File: config.mk
export PLATFORM = asap7
export DESIGN_NAME = serial_adder_flat
export DESIGN_NICKNAME = d
export VERILOG_FILES = /design/src/rtl/serial_adder_pkg.sv /design/src/rtl/serial_adder_if.sv /design/src/rtl/full_adder_cell.sv /design/src/rtl/half_adder.sv /design/src/rtl/serial_adder.sv /design/src/flat_wrapper.sv
export SDC_FILE = /design/constraint.sdc
export NUM_CORES = 1
export LEC_CHECK = 0
export ABC_CLOCK_PERIOD_IN_PS = 203
export BUFFER_PORTS_ARGS = -buffer_cell BUFx2_ASAP7_75t_R
export CORE_AREA = 1.5 1.5 7 11.2
export CORNER = TC
export DETAILED_ROUTE_END_ITERATION = 10
export DIE_AREA = 0 0 8.5 12.7
export PLACE_DENSITY = 0.74
export SKIP_LAST_GASP = 1
export SYNTH_ARGS = -nofsm -noshare
export SYNTH_HDL_FRONTEND = slang
export SYNTH_SLANG_ARGS = --single-unit
File: constraint.sdc
# times in ps, capacitances in fF
create_clock -name Clk -period 203 [get_ports Clk]
set_input_delay 10.15 -clock Clk [delete_from_list [all_inputs] [get_ports Clk]]
set_output_delay 10.15 -clock Clk [all_outputs]
set_load 0.5 [all_outputs]
File: src/rtl/serial_adder_pkg.sv
// Shared types and helpers for the bit-serial adder: FSM state encoding and
// the counter-width rule.
package serial_adder_pkg;

    typedef enum logic [1:0] {
        S_IDLE   = 2'd0,
        S_RUN    = 2'd1,
        S_DONE   = 2'd2,
        S_UNUSED = 2'd3
    } state_e;

    localparam int DEFAULT_WIDTH = 8;

    // Bit counter must reach WIDTH-1; guard the degenerate $clog2 result.
    function automatic int cnt_width(input int width);
        return (width < 2) ? 1 : $clog2(width);
    endfunction

endpackage

File: src/rtl/serial_adder_if.sv
// Request/result bundle between a requester and the bit-serial adder.
interface serial_adder_if #(
    parameter int WIDTH = 8
);

    // Start is a request that the adder accepts only while idle, with no
    // back-pressure signal: a Start seen while Busy or Done is dropped. Done is
    // a one-cycle pulse. Result/CarryOut are valid with Done and stay unchanged
    // until the next accepted Start completes.
    logic             Start;
    logic [WIDTH-1:0] OpA;
    logic [WIDTH-1:0] OpB;
    logic             Busy;
    logic             Done;
    logic [WIDTH-1:0] Result;
    logic             CarryOut;

    modport master (
        output Start, OpA, OpB,
        input  Busy, Done, Result, CarryOut
    );

    modport slave (
        input  Start, OpA, OpB,
        output Busy, Done, Result, CarryOut
    );

endinterface

File: src/rtl/full_adder_cell.sv
// Full adder built from two half adders; the only arithmetic in the serial adder.
module full_adder_cell (
    input  logic a,
    input  logic b,
    input  logic cin,
    output logic s,
    output logic cout
);

    logic s0;
    logic c0;
    logic c1;

    half_adder u_ha0 (
        .a (a),
        .b (b),
        .s (s0),
        .c (c0)
    );

    half_adder u_ha1 (
        .a (s0),
        .b (cin),
        .s (s),
        .c (c1)
    );

    // Both half-adder carries can never be high together, so OR is exact.
    assign cout = c0 | c1;

endmodule

File: src/rtl/half_adder.sv
// Single-bit half adder: the basic cell upstream of the serial adder.
module half_adder (
    input  logic a,
    input  logic b,
    output logic s,
    output logic c
);

    assign s = a ^ b;
    assign c = a & b;

endmodule

File: src/rtl/serial_adder.sv
// Bit-serial adder: captures two operands on Start, adds them LSB-first one
// bit per clock, and presents Result/CarryOut with a one-cycle Done pulse.
module serial_adder
    import serial_adder_pkg::*;
#(
    parameter int WIDTH = DEFAULT_WIDTH
) (
    input  logic            Clk,
    input  logic            Rst,
    serial_adder_if.slave   bus,
    output state_e          dbg_state
);

    localparam int                CW   = cnt_width(WIDTH);
    localparam logic [CW-1:0]     LAST = CW'(WIDTH - 1);

    state_e           state_q,  state_d;
    logic [WIDTH-1:0] opa_q,    opa_d;
    logic [WIDTH-1:0] opb_q,    opb_d;
    logic [WIDTH-1:0] sum_sh_q, sum_sh_d;
    logic [WIDTH-1:0] result_q, result_d;
    logic             carry_q,  carry_d;
    logic             cout_q,   cout_d;
    logic [CW-1:0]    cnt_q,    cnt_d;

    logic             fa_s;
    logic             fa_cout;

    full_adder_cell u_fa (
        .a    (opa_q[0]),
        .b    (opb_q[0]),
        .cin  (carry_q),
        .s    (fa_s),
        .cout (fa_cout)
    );

    always_comb begin
        state_d  = state_q;
        opa_d    = opa_q;
        opb_d    = opb_q;
        sum_sh_d = sum_sh_q;
        result_d = result_q;
        carry_d  = carry_q;
        cout_d   = cout_q;
        cnt_d    = cnt_q;

        case (state_q)
            S_IDLE: begin
                if (bus.Start) begin
                    state_d = S_RUN;
                    opa_d   = bus.OpA;
                    opb_d   = bus.OpB;
                    carry_d = 1'b0;
                    cnt_d   = '0;
                end
            end
            S_RUN: begin
                // Sum bits enter at the MSB so WIDTH shifts leave bit 0 at the LSB.
                sum_sh_d = {fa_s, sum_sh_q[WIDTH-1:1]};
                carry_d  = fa_cout;
                opa_d    = opa_q >> 1;
                opb_d    = opb_q >> 1;
                cnt_d    = cnt_q + CW'(1);
                if (cnt_q == LAST) begin
                    state_d  = S_DONE;
                    result_d = {fa_s, sum_sh_q[WIDTH-1:1]};
                    cout_d   = fa_cout;
                end
            end
            S_DONE: begin
                state_d = S_IDLE;
            end
            default: begin
                state_d = S_IDLE;
            end
        endcase
    end

    always_ff @(posedge Clk) begin
        if (Rst) begin
            state_q  <= S_IDLE;
            opa_q    <= '0;
            opb_q    <= '0;
            sum_sh_q <= '0;
            result_q <= '0;
            carry_q  <= 1'b0;
            cout_q   <= 1'b0;
            cnt_q    <= '0;
        end else begin
            state_q  <= state_d;
            opa_q    <= opa_d;
            opb_q    <= opb_d;
            sum_sh_q <= sum_sh_d;
            result_q <= result_d;
            carry_q  <= carry_d;
            cout_q   <= cout_d;
            cnt_q    <= cnt_d;
        end
    end

    assign bus.Busy     = (state_q == S_RUN);
    assign bus.Done     = (state_q == S_DONE);
    assign bus.Result   = result_q;
    assign bus.CarryOut = cout_q;
    assign dbg_state    = state_q;

endmodule

File: src/flat_wrapper.sv
// flat-port wrapper written by rule: the top's interface ports become plain ports
module serial_adder_flat import serial_adder_pkg::*;
#(
    parameter int WIDTH = DEFAULT_WIDTH
)
  (Clk, Rst, dbg_state, bus_Start, bus_OpA, bus_OpB, bus_Busy, bus_Done, bus_Result, bus_CarryOut);
  serial_adder_if #(.WIDTH(WIDTH)) bus_i ();
  input  logic Clk;
  input  logic Rst;
  output state_e dbg_state;
  input wire logic [$bits(bus_i.Start)-1:0] bus_Start;
  input wire logic [$bits(bus_i.OpA)-1:0] bus_OpA;
  input wire logic [$bits(bus_i.OpB)-1:0] bus_OpB;
  output wire logic [$bits(bus_i.Busy)-1:0] bus_Busy;
  output wire logic [$bits(bus_i.Done)-1:0] bus_Done;
  output wire logic [$bits(bus_i.Result)-1:0] bus_Result;
  output wire logic [$bits(bus_i.CarryOut)-1:0] bus_CarryOut;
  assign bus_i.Start = bus_Start;
  assign bus_i.OpA = bus_OpA;
  assign bus_i.OpB = bus_OpB;
  assign bus_Busy = bus_i.Busy;
  assign bus_Done = bus_i.Done;
  assign bus_Result = bus_i.Result;
  assign bus_CarryOut = bus_i.CarryOut;
  serial_adder #(.WIDTH(WIDTH)) u_core (.Clk(Clk), .Rst(Rst), .bus(bus_i), .dbg_state(dbg_state));
endmodule
# Word level (Yosys, flattened, before mapping)
# Cells that the tools add are included.
[totals] reg_bits=39 inputBits=19 out_inout_bits=13 word_cells=35
[op_classes] addsub=1 eq_ne=5 n_mux=11 n_bitwise=5 n_reduce_logical=5
[op_table] operator="8-bit case mux with 2 select lines" count=2
[op_table] operator="8-bit 2-to-1 mux" count=2
[op_table] operator="3-bit case mux with 2 select lines" count=1
[op_table] operator="2-bit AND reduction" count=3
[op_table] operator="2-bit 2-to-1 mux" count=2
[op_table] operator="2-bit case mux with 2 select lines" count=1
[op_table] operator="3-bit by 1-bit adder with 3-bit output, second input constant" count=1
[op_table] operator="3-bit == test, second input constant" count=1
[op_table] operator="3-bit 2-to-1 mux" count=1
[op_table] operator="1-bit bitwise AND" count=2
[op_table] operator="2-bit by 1-bit == test with 1-bit output, second input constant" count=1
[op_table] operator="2-bit == test, second input constant" count=1
[op_table] operator="2-bit logical NOT" count=1
[op_table] operator="2-bit by 1-bit != test with 1-bit output, second input constant" count=1
[op_table] operator="2-bit != test, second input constant" count=1
[op_table] operator="1-bit case mux with 2 select lines" count=1
[op_table] operator="2-bit nonzero test" count=1
[op_table] operator="1-bit bitwise XOR" count=2
[op_table] operator="1-bit 2-to-1 mux" count=1
[op_table] operator="1-bit bitwise OR" count=1

# Longest topological paths before layout
# Gate-level depths: netlist of run 1.
[depth] word_depth=4 depth_mapped=6 mapped_depth_nobuf=5

# Modules after synthesis
# From an unflattened synthesis of run 1, not the netlist that was laid out.
[unflattened] hier_cells=176 hier_area_um2=25.325
[modules_own_cells] mod="serial_adder" instances=1 cells_each=171 area_each_um2=24.626 seq_area_each_um2=11.081
[modules_own_cells] mod="half_adder" instances=2 cells_each=2 area_each_um2=0.262 seq_area_each_um2=0.000
[modules_own_cells] mod="full_adder_cell" instances=1 cells_each=1 area_each_um2=0.175 seq_area_each_um2=0.000

# Worst setup path after synthesis of run 1
# OpenSTA, ideal clock, no wires.
[synth_timing] path_type="register to register" startpoint="register u_core.cnt_q[0]" endpoint="register u_core.result_q[6], in the netlist u_core.bus.Result[6]" setup_time_ps=6.8 t_arrival_ps=218.2 required_ps=196.2 slack_ps=-22.0 path_stages_with_launch=6 path_buffers=1 period_less_slack_ps=225.0 path_cell_list="DFFHQNx1 OR4x2 NOR2x2 BUFx6f NAND2x1 OA211x2"
[synth_via] elab_chain_cells=2
[synth_rtl] item="start: declaration" line_no="serial_adder.sv:24" text="logic [CW-1:0] cnt_q, cnt_d;"
[synth_rtl] item="start signal: assignment" line_no="serial_adder.sv:97" text="cnt_q <= cnt_d;"
[synth_rtl] item="3-bit == test" line_no="serial_adder.sv:64" text="if (cnt_q == LAST) begin"
[synth_rtl] item="2-bit AND reduction (no source line)"
[synth_rtl] item="end signal: assignment" line_no="serial_adder.sv:94" text="result_q <= result_d;"
[synth_rtl] item="end: declaration" line_no="serial_adder.sv:21" text="logic [WIDTH-1:0] result_q, result_d;"
# No other way between the ends.
# A chain may end at the register's enable or synchronous reset.

# Worst setup path after layout of run 1
[layout_timing] startpoint="register u_core.state_q[0], in the netlist u_core.dbg_state[0]" endpoint="register u_core.result_q[3], in the netlist u_core.bus.Result[3]"
[layout_via] elab_chain_cells=2
[layout_rtl] item="start: declaration" line_no="serial_adder.sv:17" text="state_e state_q, state_d;"
[layout_rtl] item="start signal: assignment" line_no="serial_adder.sv:90" text="state_q <= state_d;"
[layout_rtl] item="2-bit by 1-bit == test with 1-bit output" line_no="serial_adder.sv:47" text="case (state_q)"
[layout_rtl] item="2-bit AND reduction (no source line)"
# No other way between the ends.

==> results of run 1 <==
==> per-stage QoR <==
stage / utilization / setup slack [ps] / std cells / hold WS, ps / cell area, µm²
floorplan: - / -20.7 / 175 / 24.1 / 25.0
global placement: 0.584 / 1.35 / 281 / 43.4 / 30.1
detailed placement: 0.584 / -3.51 / 281 / 44.0 / 30.1
CTS: 0.670 / -19.5 / 327 / 0.0615 / 34.5
global route: 0.690 / -22.9 / 332 / 0.319 / 35.6
finish: 0.690 / -19.9 / 332 / 1.85 / 35.6
==> power by group <==
group,switching [W],internal (W),leakage [nW]
Combinational,0.0000426,0.0000509,24.0
Clock,0.0000700,0.0000593,0.853
Sequential,0.00000888,0.000235,8.50
==> layout by cell type (no fill, tap or decap) <==
master                 n
AND2x2_ASAP7_75t_R     1
BUFx10_ASAP7_75t_R     1
INVx4_ASAP7_75t_R      1
AND2x4_ASAP7_75t_R     1
OR4x2_ASAP7_75t_R      1
AO21x1_ASAP7_75t_R     1
INVx2_ASAP7_75t_R      2
BUFx3_ASAP7_75t_R     19
OR3x1_ASAP7_75t_R      3
OA21x2_ASAP7_75t_R    21
AND3x1_ASAP7_75t_R     3
OAI22x1_ASAP7_75t_R    1
BUFx6f_ASAP7_75t_R    15
BUFx12f_ASAP7_75t_R    2
NOR2x2_ASAP7_75t_R     2
DFFHQNx1_ASAP7_75t_R  38
AND4x1_ASAP7_75t_R     1
AND5x1_ASAP7_75t_R     1
INVx5_ASAP7_75t_R      1
BUFx4f_ASAP7_75t_R     1
INVx1_ASAP7_75t_R     17
NAND2x1_ASAP7_75t_R   27
NAND2x2_ASAP7_75t_R    2
FAx1_ASAP7_75t_R       1
OAI21x1_ASAP7_75t_R    3
NOR2x1_ASAP7_75t_R     5
OA211x2_ASAP7_75t_R   18
AO32x1_ASAP7_75t_R     1
BUFx2_ASAP7_75t_R     58
AOI221x1_ASAP7_75t_R  14
==> registers in the layout, summed over array words and instances (netlist names) <==
signal	flops
u_core.bus.CarryOut	1
u_core.bus.Result	8
u_core.carry_q	1
u_core.cnt_q	3
u_core.dbg_state	2
u_core.opa_q	8
u_core.opb_q	8
u_core.sum_sh_q	7
==> logic make-up after synthesis <==
family	count (synthesis)	synth area share
simple gates	46	0.166
fa+ha+maj	1	0.00816
buf+inv	33	0.0787
flops	38	0.443
compound gates	57	0.304
==> final cells by class <==
type | instances | area (µm²)
inverter | 21 | 1.05
multi-input combinational | 107 | 12.5
tap | 70 | 2.04
clock buffer | 8 | 0.758
timing repair buffer | 88 | 8.16
sequential | 38 | 11.1
fill | 235 | 16.0
==> worst reg2reg max path, stage delays in order (launching register included) <==
cell                  delay [ps]
DFFHQNx1_ASAP7_75t_R          59
BUFx3_ASAP7_75t_R             24
OR4x2_ASAP7_75t_R             50
BUFx6f_ASAP7_75t_R            24
OR3x1_ASAP7_75t_R             28
OA211x2_ASAP7_75t_R           35
==> path summary, 6_finish.rpt <==
check	endpoint	slack (ps)	cells past startpoint
worst max register to register	u_core.bus.Result[3]$_SDFFE_PP0P_	-20	5
worst min register to register	u_core.opa_q[1]$_SDFFE_PP0P_	61	1
worst max-delay path	u_core.bus.Result[3]$_SDFFE_PP0P_	-20	5
worst min-delay path	u_core.opa_q[3]$_SDFFE_PP0P_	2	4
==> routing by layer <==
layer	up-vias	part of all wire	track usage
M7	-	0	0
M6	0	0	0
M5	0	0.034	0.0215
M4	18	0.053	0.0188
M3	70	0.57	0.144
M2	1041	0.34	0.109
M1	785	-	-
==> what timing repair did <==
item / in CTS / in global routing
hold buffers: 20 / 4
hold endpoints to repair: 17 / 4
pin swaps: 4 / 10
gates cloned: 6 / 1
setup buffers: 12 / 4
resized for setup: 19 / 18
endpoints found under the setup margin: 23 / 33
==> metrics list, run 1 <==
- The flow ran to the end, but the final reports show violations.
- The final reports fail on setup timing.
- Setup repair after global routing could not meet its margin everywhere.
- Worst hold start: bus_OpA[3]
- Buf+Inv Stages, Crit Path: 2
- The tree built by TritonCTS fans out to 38 sinks.
- The synthesized netlist occupies a cell area of 25.0 µm².
* Overall power after layout: 0.000466 W
- Post-detailed-route via-to-cell ratio: 5.77
- Width of the die: 8.50 µm
* Largest area contributor in the synthesized netlist: DFFHQNx1_ASAP7_75t_R
- Counting instances in the post-synthesis netlist gives the leading cell types as DFFHQNx1_ASAP7_75t_R, NAND2x1_ASAP7_75t_R, OA21x2_ASAP7_75t_R.
- The tree is rooted in a BUFx2_ASAP7_75t_R.
* Antenna Violating Nets Remaining: 0
* Total Routing Usage GR: 0.0615
* TritonCTS clock tree: built
- DFFHQNx1_ASAP7_75t_R is the most common cell in the netlist.
- STA puts the critical path data arrival time at 272 ps.
* Unique masters post-synth: 23
- For this block, the via count after detailed routing is 1914.
* Buffer levels on the longest clock path: 2
- Peak ir drop on the vdd network: 7260 µV
- Net Count, Synth: 195
- At the later pin of the worst-skew pair, clock insertion delay measures 52 ps.
- In this run the critical register-to-register path is launched from u_core.dbg_state[0]$_SDFFE_PP0P_.
- In this design, the stage delay of the slowest critical-path cell is 59 ps.
- The worst pin sits at a relative slew slack of 0.809.
- Along the worst path, the maximum fanout reaches 4.
- In this run the core area contains 35 standard-cell rows.
* DRC violation total after the first TritonRoute iteration: 38
- Max_cap viols: 0
- M4 wire length: 28 µm
* Starting density of the core: 0.485
* DRC errors left: 0
- Achievable clock frequency: 4.49 GHz
- The floorplan step defined a die boundary enclosing 108 µm².
- Wires add up to 525 µm.
- For this design the top-level I/O count stands at 32.
* Syn Inst Count: 175
* Final worst setup slack: -19.9 ps
- Pin slew with the least headroom to its limit: 61.0 ps
- Launch point of the worst path: u_core.dbg_state[0]$_SDFFE_PP0P_
- In the detailed route, the total length drawn on M3 is 300 µm.
* Clock tree skew after final layout: 4.96 ps
* Post-route M2 wirelength: 178 µm
- During placement, the flow inserted port buffers numbering 31.
- Setup total negative slack on the finished layout was measured at -282 ps.
- Measured along the y axis, the die boundary spans 12.7 µm.
* FF+latch count, synth: 38
* Mean instance size in the synthesized netlist: 0.143 µm²
- Endpoint kind of the worst setup timing path: flop
* Critical setup path kind: flop to flop
* Critical-path top delay cell: DFFHQNx1_ASAP7_75t_R
- The worst setup path is launched from a flop.
* GRT overflow: 0
* Power density of the placed cells: 13100 nW/µm²
- After synthesis, the cell types taking the most area are DFFHQNx1_ASAP7_75t_R, AOI221x1_ASAP7_75t_R, NAND2x1_ASAP7_75t_R.
- Critical path's top delay family: simple AND/OR/NAND/NOR gates
- Entering global routing, the biggest net connects 20 pins.
- Length of the first detailed-routing pass in iterations: 4
- Register area share after synthesis: 0.443
- Clock-pin slew was measured on the worst setup and hold paths at 34 ps.
- Routed length per instance: 1.58 µm
- The share of synthesized area in the top cell type comes to 0.443.
- Slew Viols, Final: 0
- Summed over all nets, the half-perimeter wirelength after detailed placement is 349 µm.
* Leakage power of the design: 33.3 nW
- The first global-routing pass estimated 868 µm of wire.
- Routability cong.: 0.491
- The path class of the tightest hold or removal check is input port to flop.
- Number of diodes: 0
- Via count of the first global-routing pass: 1947
- H-tree levels: 2
- The signal on the critical path passes through BUFx3 -> OR4x2 -> BUFx6f -> OR3x1 -> OA211x2.
- Of the available clock period, the critical path in the final layout requires 1.10.
- For the finished layout, the period the worst path requires is 223 ps.
- The floorplan step defined a core boundary enclosing 51.5 µm².
- For the worst setup path, the data required time is 252 ps.
- Area growth syn-to-layout: 42.3%
- Fraction of layout instances using a drive strength above 1: 0.557
- The count of final hold-check violations is 0.
- Among all flip-flop cells after synthesis, the most frequent one is DFFHQNx1_ASAP7_75t_R.
- Setup violations remaining at the end of the flow were counted as 27.
- For this run, the number of Yosys warnings is 1.
* Share of flip-flops with an asynchronous set or reset: 0
- Post-layout net count: 281
- Clock buffers created by TritonCTS: 5
No activity file was read; power rests on OpenSTA's default activity.
==> inputs of run 2 (changes only) <==
Settings changed: CTS_BUF_LIST from default to BUFx2_ASAP7_75t_R BUFx4_ASAP7_75t_R BUFx8_ASAP7_75t_R.
==> run 2 against run 1 <==
Compared with the run above: the flow still finishes with violations (setup timing); routed wire length grew 2.7%; register-to-register slack is essentially flat; maximum frequency is essentially flat; die area is the same; non-clock buffer count grew 5; hold slack lost 0.15 ps; clock-buffer cell count shrank 1; total power shrank 1.7%; largest cell class unchanged; highest routed layer unchanged.
==> metrics list, run 2 (same netlist as run 1, synthesis figures left out) <==
* Final worst setup slack: -19.9 ps (+0.0763 ps)
* Area growth syn-to-layout: 43.7%
- Number of diodes: 0 (unchanged)
- The area enclosed by the die boundary is 108 µm² (unchanged).
- Fraction of layout instances using a drive strength above 1: 0.566 (+0.00829)
* Result of the run: finished, violations left
- The starting utilization of the core area was 0.485 (unchanged).
- Slew Viols, Final: 0 (unchanged)
* GRT overflow: 0 (unchanged)
* Post-route M2 wirelength: 177 µm (-0.56%)
- The cell count after placement was 281 (unchanged).
* Internal Pwr Total: 0.000335 W (-2.8%)
* Via count of the first global-routing pass: 1963 (+0.82%)
- The actual slew at the worst max-slew pin was 61.4 ps (+0.410 ps).
- Worst Path Arrival: 273 ps (about the same)
* Largest fanout on the critical path: 4 (unchanged)
- Most common library cell in the layout ignoring fill and taps: BUFx2_ASAP7_75t_R
* Critical path's top delay family: simple AND/OR/NAND/NOR gates
- The remaining number of nets flagged by the antenna check after routing came to 0 (unchanged).
- Required time of the critical path: 253 ps (about the same)
- Part of the cycle the worst path needs: 1.10 (about the same)
* Final worst hold slack: 1.70 ps (-0.149 ps)
- Leakage power of the design: 33.7 nW (+1.2%)
- Max_cap viols: 0 (unchanged)
- The detailed placement HPWL came to 349 µm (unchanged).
- The clock group share of total power was 0.258 (-0.019).
- Buf+Inv Stages, Crit Path: 2 (unchanged)
- Final worst path period need: 223 ps (-0.0763 ps)
- Total Routing Usage GR: 0.0620 (+0.000526)
* Clock-pin transition on the worst setup and hold timing paths: 34 ps (about the same)
* Achievable clock frequency: 4.49 GHz (about the same)
* Multi-input gate area: 12.5 µm² (unchanged)
- Reg area: 11.1 µm² (unchanged)
- The number of detailed-route iterations in the first pass is 2 (-2).
- The tree is rooted in a BUFx2_ASAP7_75t_R.
- The number of H-tree levels is 2 (unchanged).
* Routed length per instance: 1.60 µm (+1.1%)
- Clock tree skew after final layout: 5.30 ps (+0.337 ps)
- Part of the power in combinational logic: 0.211 (+0.010)
- The die outline width was 8.50 µm (unchanged).
* Count of buffers from port buffering: 31 (unchanged)
* Critical setup path kind: flop to flop
* Critical-path top delay cell: DFFHQNx1_ASAP7_75t_R
- Total Wirelength: 539 µm (+2.7%)
* Wire length of the first global-routing pass: 876 µm (+0.92%)
* Core Region: 51.5 µm² (unchanged)
- M3 Routed Length: 307 µm (+2.3%)
* Critical path, cell by cell: BUFx3 -> OR4x2 -> BUFx6f -> OR3x1 -> OA211x2
- The ratio of total power to cell area came to 12800 nW/µm² (-2.6%).
* Die Ht: 12.7 µm (unchanged)
- Final hold violation count: 0 (unchanged)
- The total DRC errors in the routed layout came to 0 (unchanged).
- Number of cell rows: 35 (unchanged)
- The number of inserted filler cells in the final layout was 236 (+0.43%).
- Final setup fails: 27 (unchanged)
- Commonest non-fill, non-tap cells in the layout: BUFx2_ASAP7_75t_R, DFFHQNx1_ASAP7_75t_R, NAND2x1_ASAP7_75t_R, OA21x2_ASAP7_75t_R, BUFx3_ASAP7_75t_R
* Switching pwr: 0.000123 W (+1.5%)
- Peak ir drop on the vdd network: 6790 µV (-6.6%)
* RSZ-0062 raised after global routing: yes
- The worst setup path is captured at a flop.
* Post-detailed-route via-to-cell ratio: 5.72 (-0.81%)
- Routability cong.: 0.491 (unchanged)
- The largest net degree at the start of global routing was 20 (unchanged).
- Post-layout net count: 286 (+1.8%)
* Final sum of negative setup slack: -235 ps (+46.9 ps)
- The sequential share of power came to 0.531 (+0.009).
- M4 wire length: 33 µm (+18%)
- The largest buffer count on any clock path was 2 (unchanged).
- The insertion delay of the later-clocked pin in the worst-skew pair was 53 ps (about the same).
- Non-Filler Instances: 337 (+1.5%)
* Sinks on the clock net: 38 (unchanged)
* Count of pins on the block boundary: 32 (unchanged)
* Clock buffers created by TritonCTS: 5 (unchanged)
- The number of DRC markers in iteration 0 came to 31 (-18%).
* Violations in the final reports: setup timing
- CP max stage delay: 59 ps (about the same)
- Path class of the lowest-slack min-delay path: input port to flop
* Tightest slew margin relative to the limit: 0.808 (-0.00128)
- Vias after detailed routing: 1927 (+0.68%)
* Startpoint Class: flop
* TritonCTS clock tree: built
- The switching portion of total power came to 0.269 (+0.00838).
## run 2: cell types whose count changed in the layout (fill, tap and decap cells not counted)
cell                previous run  this run
BUFx10_ASAP7_75t_R             1         0
BUFx3_ASAP7_75t_R             19        21
BUFx8_ASAP7_75t_R              0         1
INVx2_ASAP7_75t_R              2         3
BUFx2_ASAP7_75t_R             58        60
## run 2: metal layers
layer  share of wire  track usage  vias to the layer above
M3              0.57        0.145                       80
M7                 0            0                        -
M6                 0            0                        0
M1                 -            -                      795
M5             0.037       0.0211                        0
M4             0.061       0.0184                       19
M2              0.33        0.111                     1033
## run 2: tightest hold or removal path, cell delays in order
cell	delay (ps)
BUFx2_ASAP7_75t_R	15
BUFx2_ASAP7_75t_R	18
NAND2x1_ASAP7_75t_R	12
AOI221x1_ASAP7_75t_R	14
## run 2: path summary, 6_finish.rpt
path | cells after the start | to | startpoint | slack, ps
min reg2reg | 1 | u_core.opb_q[1]$_SDFFE_PP0P_ | u_core.opb_q[1]$_SDFFE_PP0P_ | 61
max | 5 | u_core.bus.Result[3]$_SDFFE_PP0P_ | u_core.dbg_state[0]$_SDFFE_PP0P_ | -20
max reg2reg | 5 | u_core.bus.Result[3]$_SDFFE_PP0P_ | u_core.dbg_state[0]$_SDFFE_PP0P_ | -20
min | 4 | u_core.opb_q[2]$_SDFFE_PP0P_ | bus_OpB[2] | 2
## run 2: cell type report
| cell class | count | area share |
|---|---|---|
| flip-flops and latches | 38 | 0.308 |
| clock inverters | 1 | 0.00162 |
| multi-input cells | 107 | 0.347 |
| inverters | 21 | 0.0292 |
| well taps | 70 | 0.0568 |
| repair buffers | 93 | 0.239 |
| clock buffers | 7 | 0.0170 |
## run 2: repair_timing
| action | in CTS | in global routing |
|---|---|---|
| gates resized for setup | 19 | 20 |
| setup endpoints to repair | 23 | 33 |
| setup buffers | 12 | 7 |
| gates cloned | 6 | 1 |
| hold buffers | 21 | 5 |
| hold endpoints to repair | 17 | 5 |
| pin swaps | 4 | 11 |
## run 2: power groups by stage
stage	Clock [W]	Combinational (W)	Sequential (W)
5_1_grt	0.000125	0.000101	0.000244
3_3_place_gp	0	0.0000688	0.000253
3_5_place_dp	0	0.0000701	0.000253
4_1_cts	0.000119	0.0000872	0.000243
2_1_floorplan	0	0.0000512	0.000253
6_report	0.000118	0.0000968	0.000244
## run 2: stage by stage
| step | setup WS, ps | cell area [µm²] | power (W) | utilization |
|---|---|---|---|---|
| 2_1_floorplan | -20.7 | 25.0 | 0.000304 | - |
| 3_3_place_gp | 1.35 | 30.1 | 0.000322 | 0.584 |
| 3_5_place_dp | -3.51 | 30.1 | 0.000323 | 0.584 |
| 4_1_cts | -19.8 | 34.5 | 0.000449 | 0.669 |
| 5_1_grt | -23.4 | 35.9 | 0.000470 | 0.697 |
| 6_report | -19.9 | 35.9 | 0.000459 | 0.697 |
==> inputs of run 3 (changes only) <==
Settings changed: CORE_AREA 1.5 1.5 7 11.2 to 1.5 1.5 8 13, DIE_AREA 0 0 8.5 12.7 to 0 0 9.5 14.5, PLACE_DENSITY 0.74 to 0.57.
==> run 3 against run 2 <==
Compared with the run above: the run ends with hold timing, setup timing unresolved; die area grew 28%; total power grew 2.8%; utilization shrank 21 points; cell count grew 2.1%; sequential share of layout area grew 0.38 points; maximum frequency grew 0.39%; critical path type unchanged.
==> metrics list, run 3 (same netlist as run 1, synthesis figures left out) <==
- Setup slack on the worst flop-to-flop path: -19 ps (about the same)
* Path class of the lowest-slack min-delay path: input port to flop
* Post-detailed-route via-to-cell ratio: 5.39 (-5.7%)
- Sinks on the clock net: 38 (unchanged)
- By startpoint and endpoint, the worst setup path is classified as flop to flop.
* Clock share of power: 0.293 (+0.035)
- Number of cell rows: 42 (+20%)
* Die Ht: 14.5 µm (+14%)
* DRC violation total after the first TritonRoute iteration: 57 (+84%)
* Count of pins on the block boundary: 32 (unchanged)
- The ratio of total power to cell area came to 13300 nW/µm² (+4.0%).
* Width of the die: 9.50 µm (+12%)
- Critical-path top delay cell: DFFHQNx1_ASAP7_75t_R
- R2r endpoint: u_core.bus.Result[3]$_SDFFE_PP0P_
- Area of the die: 138 µm² (+28%)
* Routed length per instance: 1.47 µm (-8.2%)
* Max_cap viols: 0 (unchanged)
- The largest fanout on the critical path is 4 (unchanged).
- The number of setup violations in the final report is 28 (+3.7%).
- The number of clock buffers inserted by TritonCTS is 5 (unchanged).
- The required time of the worst setup path was 257 ps (+4 ps).
- The leakage power total was 32.5 nW (-3.7%).
- M3 Routed Length: 270 µm (-12%)
- The worst hold path begins at bus_OpB[2].
- Part of the power in combinational logic: 0.190 (-0.021)
* Final worst path period need: 222 ps (-0.860 ps)
- The insertion delay of the later-clocked pin in the worst-skew pair came to 55 ps (+2 ps).
* Cells on worst reg2reg path: 5 (unchanged)
- The remaining number of nets flagged by the antenna check after routing came to 0 (unchanged).
- Most common library cell in the layout ignoring fill and taps: BUFx2_ASAP7_75t_R
- Switching share of power: 0.255 (-0.0138)
- From synthesis to final layout, the design area changed by 42.1%.
* Violations in the final reports: hold timing, setup timing
* Wire length of the first global-routing pass: 803 µm (-8.3%)
- RSZ-0062 raised after global routing: yes
* DRC errors left: 0 (unchanged)
- The number of inserted filler cells in the final layout is 386 (+64%).
* Number of diodes: 0 (unchanged)
- The vias after detailed routing is 1855 (-3.7%).
- Final worst setup slack: -19.0 ps (+0.860 ps)
- The final weighted congestion in routability-driven placement was 0.496 (+0.92%).
- Result of the run: finished, violations left
* Starting density of the core: 0.340 (-0.145)
- Walking the worst path, the cells encountered are BUFx3 -> OR4x2 -> BUFx6f -> OR3x1 -> OA211x2.
* Pin slew with the least headroom to its limit: 60.5 ps (-0.881 ps)
- Number of instances on the worst hold path: 4 (unchanged)
- Critical R2R Launch: u_core.dbg_state[0]$_SDFFE_PP0P_
* Sequential cell fraction of total power: 0.517 (-0.014)
* Final worst hold slack: -0.245 ps (-1.94 ps)
- The largest net degree at the start of global routing is 22 (+10%).
- The largest buffer count on any clock path came to 2 (unchanged).
- Length of the first detailed-routing pass in iterations: 3 (+1)
* Half-perimeter wire length after placement: 341 µm (-2.3%)
- WHS Endpoint: u_core.opb_q[2]$_SDFFE_PP0P_
- The share of cells above drive strength 1 came to 0.550 (-0.0155).
- The arrival time reported for the critical path endpoint came to 276 ps (+3 ps).
- Total Routing Usage GR: 0.0457 (-0.0163)
* Switching pwr: 0.000120 W (-2.5%)
- Clock tree synthesis selected as its root buffer the cell BUFx4_ASAP7_75t_R.
- The number of global-route vias before repair was 1814 (-7.6%).
- Internal Pwr Total: 0.000351 W (+4.8%)
- Post-layout net count: 279 (-2.4%)
- The count of final hold-check violations is 1 (+1).
- Clock tree skew after final layout: 3.54 ps (-1.75 ps)
- The post-CTS clock slew at the launch and capture registers of the worst setup and hold paths came to 23 ps (-11 ps).
- Count of buffers from port buffering: 31 (unchanged)
- The worst setup path is captured at a flop.
* TritonCTS clock tree: built
- The largest voltage drop on the vdd net came to 3660 µV (-46%).
- Total Wirelength: 505 µm (-6.3%)
* M4 wire length: 27 µm (-18%)
- The total core area was 73.5 µm² (+43%).
- The number of max-slew violations in the final report was 0 (unchanged).
- Startpoint Class: flop
- In the layout the commonest cells are BUFx2_ASAP7_75t_R, DFFHQNx1_ASAP7_75t_R, NAND2x1_ASAP7_75t_R, BUFx3_ASAP7_75t_R, OA21x2_ASAP7_75t_R.
- Signal routing reaches up to M5.
- The sum of routed wire segments on M2 came to 188 µm (+6.2%).
- The relative max-transition margin is 0.811 (+0.00275).
- GRT overflow: 0 (unchanged)
* Part of the cycle the worst path needs: 1.09 (-0.00423)
- CP max stage delay: 57 ps (-2 ps)
- The number of H-tree levels was 2 (unchanged).
- Achievable clock frequency: 4.50 GHz (+0.39%)
- The setup slack after placement was -7.14 ps (-3.63 ps).
-- run 3: power by group through the flow --
| stage | Sequential (W) | Combinational [W] | Clock (W) |
|---|---|---|---|
| 2_1_floorplan | 0.000253 | 0.0000512 | 0 |
| 3_3_place_gp | 0.000253 | 0.0000699 | 0 |
| 3_5_place_dp | 0.000253 | 0.0000701 | 0 |
| 4_1_cts | 0.000244 | 0.0000832 | 0.000141 |
| 5_1_grt | 0.000245 | 0.0000944 | 0.000147 |
| 6_report | 0.000244 | 0.0000895 | 0.000138 |
-- run 3: stage by stage --
step	area [µm²]	util	setup TNS, ps	total power (W)	cells
2_1_floorplan	25.0	-	-164	0.000304	175
3_3_place_gp	30.5	0.415	-85.2	0.000323	297
3_5_place_dp	30.5	0.415	-173	0.000323	297
4_1_cts	34.0	0.462	-235	0.000469	337
5_1_grt	35.5	0.484	-462	0.000487	344
6_report	35.5	0.484	-261	0.000472	344
-- run 3: worst max-delay path, delay by kind of cell (launching register included) --
family          cells  cell delay [ps]
compound gates      1               35
flops               1               57
simple gates        2               79
buf+inv             2               48
-- run 3: worst max-delay path by stage --
stage / from / endpoint / slack [ps] / cells after the start
floorplan: u_core.cnt_q[0]$_SDFFE_PP0P_ / u_core.bus.Result[6]$_SDFFE_PP0P_ / -21 / 5
global placement: u_core.dbg_state[0]$_SDFFE_PP0P_ / u_core.opa_q[2]$_SDFFE_PP0P_ / -4 / 5
detailed placement: u_core.dbg_state[0]$_SDFFE_PP0P_ / u_core.opa_q[2]$_SDFFE_PP0P_ / -7 / 5
CTS: u_core.dbg_state[0]$_SDFFE_PP0P_ / u_core.bus.Result[7]$_SDFFE_PP0P_ / -20 / 5
global route: u_core.dbg_state[0]$_SDFFE_PP0P_ / u_core.bus.Result[3]$_SDFFE_PP0P_ / -24 / 5
finish: u_core.dbg_state[0]$_SDFFE_PP0P_ / u_core.bus.Result[3]$_SDFFE_PP0P_ / -19 / 5
-- run 3: cell type report --
type / instances / area, µm² / area share
clock buffers: 7 / 0.758 / 0.0213
clock inverters: 1 / 0.0583 / 0.00164
inverters: 21 / 1.01 / 0.0283
multi-input cells: 106 / 12.3 / 0.345
flip-flops and latches: 38 / 11.1 / 0.312
well taps: 84 / 2.45 / 0.0689
repair buffers: 87 / 7.90 / 0.222
-- run 3: routing by layer --
metal / global-route usage / up-vias
M7: 0 / -
M6: 0 / 0
M5: 0.0175 / 0
M4: 0.0177 / 18
M3: 0.0986 / 56
M2: 0.0871 / 1002
M1: - / 779
-- run 3: timing repair --
action	in CTS	in global routing
setup buffers	5	7
pin swaps	0	5
hold endpoints to repair	17	0
setup endpoints to repair	37	29
hold buffers	25	0
gates resized for setup	6	22
gates cloned	2	1
